**config.mk**
```make
export PLATFORM = asap7
export DESIGN_NAME = act_buffer_loader
export DESIGN_NICKNAME = d
export VERILOG_FILES = /design/src/rtl/act_buffer_loader.sv
export SDC_FILE = /design/constraint.sdc
export NUM_CORES = 2
export LEC_CHECK = 0
export BUFFER_PORTS_ARGS = -buffer_cell BUFx2_ASAP7_75t_R
export CORE_MARGIN = 1
export CORE_UTILIZATION = 30
export CORNER = TC
export DETAILED_ROUTE_END_ITERATION = 8
export GPL_TIMING_DRIVEN = 1
export SLEW_MARGIN = 0
export SYNTH_ARGS = -nofsm -noshare
export SYNTH_HDL_FRONTEND = slang
export SYNTH_SLANG_ARGS = --single-unit
```
**constraint.sdc**
```tcl
# times in ps, capacitances in fF
create_clock -name clk -period 600 [get_ports clk]
set_input_delay 30 -clock clk [delete_from_list [all_inputs] [get_ports clk]]
set_output_delay 30 -clock clk [all_outputs]
set_load 2 [all_outputs]
```
**src/rtl/act_buffer_loader.sv**
```systemverilog
// act_buffer_loader: packs IN_W-bit stream words into TM*8-bit rows and fills a
// ping/pong activation buffer, tracking which bank holds a committed tile.
module act_buffer_loader #(
   parameter int TM = 128,
   parameter int ADDR_WIDTH = 7,
   parameter int IN_W = 32
) (
   input  logic                  clk,
   input  logic                  rst,
   input  logic                  s_valid,
   output logic                  s_ready,
   input  logic [IN_W-1:0]       s_data,
   input  logic                  s_last,
   input  logic [ADDR_WIDTH:0]   cfg_rows,
   output logic                  we,
   output logic [ADDR_WIDTH-1:0] waddr,
   output logic [TM*8-1:0]       wdata,
   output logic                  bank_sel_wr,
   output logic                  bank_sel_rd,
   output logic                  rd_bank_valid,
   input  logic                  rd_release,
   output logic                  tile_done,
   output logic                  err_last
);
   localparam int WPR = TM * 8 / IN_W;
   localparam int WCW = WPR > 1 ? $clog2(WPR) : 1;
   localparam logic [ADDR_WIDTH:0] DEPTH = (ADDR_WIDTH + 1)'(1) << ADDR_WIDTH;

   if ((TM * 8) % IN_W != 0) begin : g_bad_width
      $fatal(1, "act_buffer_loader: TM*8 must be a multiple of IN_W");
   end

   typedef enum logic [1:0] {IDLE, FILL, LAST, COMMIT} state_t;
   state_t state, state_n;
   logic [1:0] full;
   logic [WCW-1:0] word_cnt;
   logic [ADDR_WIDTH-1:0] row_cnt, last_row;
   logic accept, row_end, tile_end, release_ok;

   assign s_ready = state == FILL;
   assign tile_done = state == COMMIT;
   assign rd_bank_valid = full[bank_sel_rd];
   assign accept = s_valid && s_ready;
   assign row_end = word_cnt == WCW'(WPR - 1);
   assign tile_end = row_end && row_cnt == last_row;
   assign release_ok = rd_release && rd_bank_valid;

   always_comb begin
      state_n = state;
      state_n = state == IDLE ? (full[bank_sel_wr] ? IDLE : FILL)
              : state == FILL ? (accept && tile_end ? LAST : FILL)
              : state == LAST ? COMMIT : IDLE;
   end

   always_ff @(posedge clk) begin
      if (rst) state <= IDLE;
      else state <= state_n;
   end

   always_ff @(posedge clk) begin
      if (rst) begin
         full <= '0;
         word_cnt <= '0;
         row_cnt <= '0;
         last_row <= '0;
         we <= 1'b0;
         waddr <= '0;
         wdata <= '0;
         bank_sel_wr <= 1'b0;
         bank_sel_rd <= 1'b0;
         err_last <= 1'b0;
      end else begin
         we <= accept && row_end;
         // 0 and anything beyond the buffer depth both wrap to a full-depth tile
         if (state == IDLE && !full[bank_sel_wr]) begin
            last_row <= cfg_rows > DEPTH ? '1 : ADDR_WIDTH'(cfg_rows - (ADDR_WIDTH + 1)'(1));
            word_cnt <= '0;
            row_cnt <= '0;
         end
         if (accept) begin
            wdata[word_cnt * IN_W +: IN_W] <= s_data;
            word_cnt <= row_end ? '0 : word_cnt + WCW'(1);
            err_last <= err_last | (s_last != tile_end);
            if (row_end) begin
               waddr <= row_cnt;
               row_cnt <= row_cnt + ADDR_WIDTH'(1);
            end
         end
         if (state == COMMIT) bank_sel_wr <= !bank_sel_wr;
         if (release_ok) bank_sel_rd <= !bank_sel_rd;
         full <= (full & ~(release_ok ? 2'b01 << bank_sel_rd : 2'b00))
               | (state == COMMIT ? 2'b01 << bank_sel_wr : 2'b00);
      end
   end
endmodule

```
==> impl_summary.log <==
INFO  metric finalSetupTns = 0 ps
INFO  metric synthesis.instances = 5053
INFO  metric design.final.nets = between 5k and 6k
INFO  metric die_w = around 48 microns
INFO  metric firstDrtPassIters = 5
INFO  metric path_max_fanout = between 50 and 60
INFO  metric grt.overflow.total = 0
INFO  metric avgRoutedWirePerCell = between 3 and 4 microns
INFO  metric area_delta_synth_final = 16.4%
INFO  metric part_of_the_yosys_area_used_for_sequential_elements = 48.1%
INFO  metric detail_route.wirelength = between 20000 and 30000 microns
INFO  metric final_cell_area = between 700 and 800 sq um
INFO  metric finalSetupViolCount = 0
INFO  metric max_slew.worst_pin.slew = around 310 ps
INFO  metric grt.m2_usage = between 20 and 30%
INFO  metric htree_levels = 2
INFO  metric cts.repair.resized = 0
INFO  metric tritoncts = done
INFO  metric worst_hold_path_type = in -> reg
INFO  metric peakVddDrop = approximately 0.0028 V
INFO  metric internal_power = around 3300 uW
INFO  metric clk_pin_slew = approximately 18 ps
INFO  metric initial_cell_density_of_the_core = approximately 30%
INFO  metric synth_flop_cell = DFFHQNx1
INFO  metric combPwrFrac = a little over 5%
INFO  metric drc = 0
INFO  metric timing.critical_path.cells = INVx1 -> OR5x1 -> BUFx3 -> OR2x2 -> BUFx3 -> NAND2x1 -> OA211x2
INFO  metric ys.warnings.count = 1
INFO  metric first_global_vias = ~43k
INFO  metric dp_hpwl = around 17000 microns
INFO  metric maxCapViolations = 0
INFO  metric clock_power_share = between 40% and 50%
INFO  metric power_density = about 5800 nW/um^2
INFO  metric rsz0062_at_grt = no
INFO  metric place_area = 706 sq um
INFO  metric num_rows = 170
INFO  metric ys_async_sr_fraction = 0%
INFO  metric fin_crit_sh = between 80% and 90%
INFO  metric post_synth_instance_area = 641 sq um
INFO  metric vias_per_cell = just over 8
INFO  metric insertion_delay = 98 ps
INFO  metric grt_most_used_layer = M2
INFO  metric avgSynthCellArea = 0.127 sq um
INFO  metric run_status = finished, final reports clean
INFO  metric end_kind = flip-flop
INFO  metric fp.dieArea = 2330 sq um
INFO  metric fp.coreArea = 2120 sq um
INFO  metric gp_congestion = 0.590
INFO  metric power.static_leakage = approximately 0.8 uW
INFO  metric clock_sinks = ~1.1k
INFO  metric route.antenna.remaining_nets = 0
INFO  metric io_pins = 1083
INFO  metric largest_net_degree_at_the_start_of_global_routing = between 150 and 200
INFO  metric path_class = reg -> reg
INFO  metric layout.cells.most_common_list = 1150 x BUFx2, 1057 x INVx1, 1057 x DFFHQNx1
INFO  metric layout_commonest_cell = BUFx2
INFO  metric use_m3 = 23.9%
INFO  metric synth-seq-cells = roughly 1.1k
INFO  metric timing.slew.headroom = around 1.7%
INFO  metric proportion_of_layout_cells_with_a_drive_suffix_above_1 = between 30% and 40%
INFO  metric fin_worst_skew = 11.2 ps
INFO  metric drt_iter0_drc = around 1.4k
INFO  metric final-max-slew-violation-count = 0
INFO  metric worst_reg_to_reg_path_cell_count = 7
INFO  metric synth_cell_types = 39
INFO  metric n_antenna_cell = 0
INFO  metric post_cts_setup_inserts = 0
INFO  metric cts-buffers-inserted = 58
INFO  metric min_delay_path_depth = 3
INFO  metric timing.critical_path.from_type = flip-flop
INFO  metric ctsLongestPathBuffers = 3
INFO  metric syn-num-nets = just over 5k
INFO  metric seqPwrFrac = roughly half
INFO  metric critical_path_required = around 680 ps
INFO  metric final.min_clock_period = 486 ps
INFO  metric arrival = around 570 ps
INFO  metric grt_pass1_wl = 33100 microns
INFO  metric die_height = roughly 48 microns
INFO  metric grtUsageTotal = around 12%
INFO  metric m4_usage = between 4 and 5%
INFO  metric net-switching-power = roughly 970 uW
INFO  metric critical_path.max_stage_delay = just under 100 ps
INFO  metric path_common_cell = BUFx3
INFO  metric power.share.switching = between 20% and 30%
INFO  metric holdBufCountCts = 64
INFO  metric timing.final.hold_violations = 0
INFO  metric slowest_stage = OR5x1
INFO  metric timing.fmax = just over 2 GHz
INFO  metric port-buffer-count = about 1.1k
INFO  metric total_via_count_after_detailed_routing = 51.8k
INFO  metric clk_root_buffer_cell = BUFx16f
state kept, by name, indices dropped and copies added (netlist names), 2 cells and up:
signal / flops
last_row: 7
row_cnt: 7
waddr: 7
state: 2
full: 2
wdata: 1024
word_cnt: 5
critical path, delay by kind of cell (launching register included):
| family | cells | cell delay, ps |
|---|---|---|
| buffers and inverters | 3 | 155 |
| AO/OA/AOI/OAI | 1 | 31 |
| flip-flops | 1 | 86 |
| AND/OR/NAND/NOR | 3 | 174 |
cell families after synthesis:
group	share of synthesized area, %
AOI/OAI and AO/OA	21.0
and+or+nand+nor	17.9
buffers and inverters	12.6
xor gates and xnor gates	0.405
DFF	48.1
cells in the mapped netlist (2+ instances only):
library cell  count  share of area, %
XOR2x2            8              0.20
AND5x2            2             0.091
AOI211x1          5              0.14
AO21x1          215               2.9
OAI22x1          17              0.39
AND4x2            3             0.055
BUFx3            60              0.82
AOI21x1          15              0.27
NOR2x1           40              0.55
AND4x1           49              0.78
BUFx4f           16              0.29
BUFx6f           16              0.36
OR5x1            12              0.22
BUFx2           340               3.9
XNOR2x1           2             0.055
OR2x2            17              0.23
OAI21x1         346               6.3
OR3x1           384               5.2
OA21x2           79               1.3
AND3x1           65              0.89
AND5x1            3             0.055
OR4x1            17              0.27
AOI221x1          4              0.13
AO21x2            2             0.032
XNOR2x2           6              0.15
AO32x1           23              0.42
AND2x4            8              0.18
OA211x2         502               9.1
NAND2x1         443               6.0
DFFHQNx1       1058                48
AND2x2          229               3.1
INVx1          1058               7.2
NAND2x2           3             0.068
layer usage:
layer / wire length [microns] / share of wire, %
M2: 9600 / 38
M4: 3160 / 13
M3: 11500 / 46
M5: 865 / 3.4
M7: 15 / 0.060
M6: 1 / 0.0040
power groups by stage:
| stage | Sequential, uW | Combinational [uW] | Clock, uW |
|---|---|---|---|
| after CTS | 2110 | 219 | 1990 |
| after floorplan | 2180 | 142 | 0 |
| after detailed placement | 2190 | 209 | 0 |
| after global routing | 2110 | 230 | 2050 |
| after global placement | 2190 | 209 | 0 |
| final | 2110 | 221 | 1990 |
per-stage QoR:
| stage | setup WS (ps) | total power [uW] | hold slack [ps] | instances | util, % |
|---|---|---|---|---|---|
| floorplan | 293 | 2330 | 37.7 | 5053 | - |
| global placement | 138 | 2390 | 52.5 | 6211 | 33.3 |
| detailed placement | 133 | 2400 | 52.7 | 6211 | 33.3 |
| CTS | 133 | 4320 | 1.01 | 6383 | 35.2 |
| global route | 112 | 4380 | 8.51 | 6386 | 35.2 |
| finish | 114 | 4320 | 14.7 | 6386 | 35.2 |
cell type report:
class                      instances  area (sq um)
clock buffer                      95          32.0
clock inverter                    13          2.06
fill                            9999          1370
inverter                        1059          46.4
multi-input combinational       2503           252
sequential                      1058           309
tap                              426          12.4
timing repair buffer            1232          92.9
worst paths after layout:
path,startpoint,endpoint,slack [ps]
max,state[1],wdata[626],114
min,s_data[26],wdata[666],15
max reg2reg,state[1],wdata[626],114
min reg2reg,wdata[103],wdata[103],53
No activity file was read; power rests on OpenSTA's default activity.
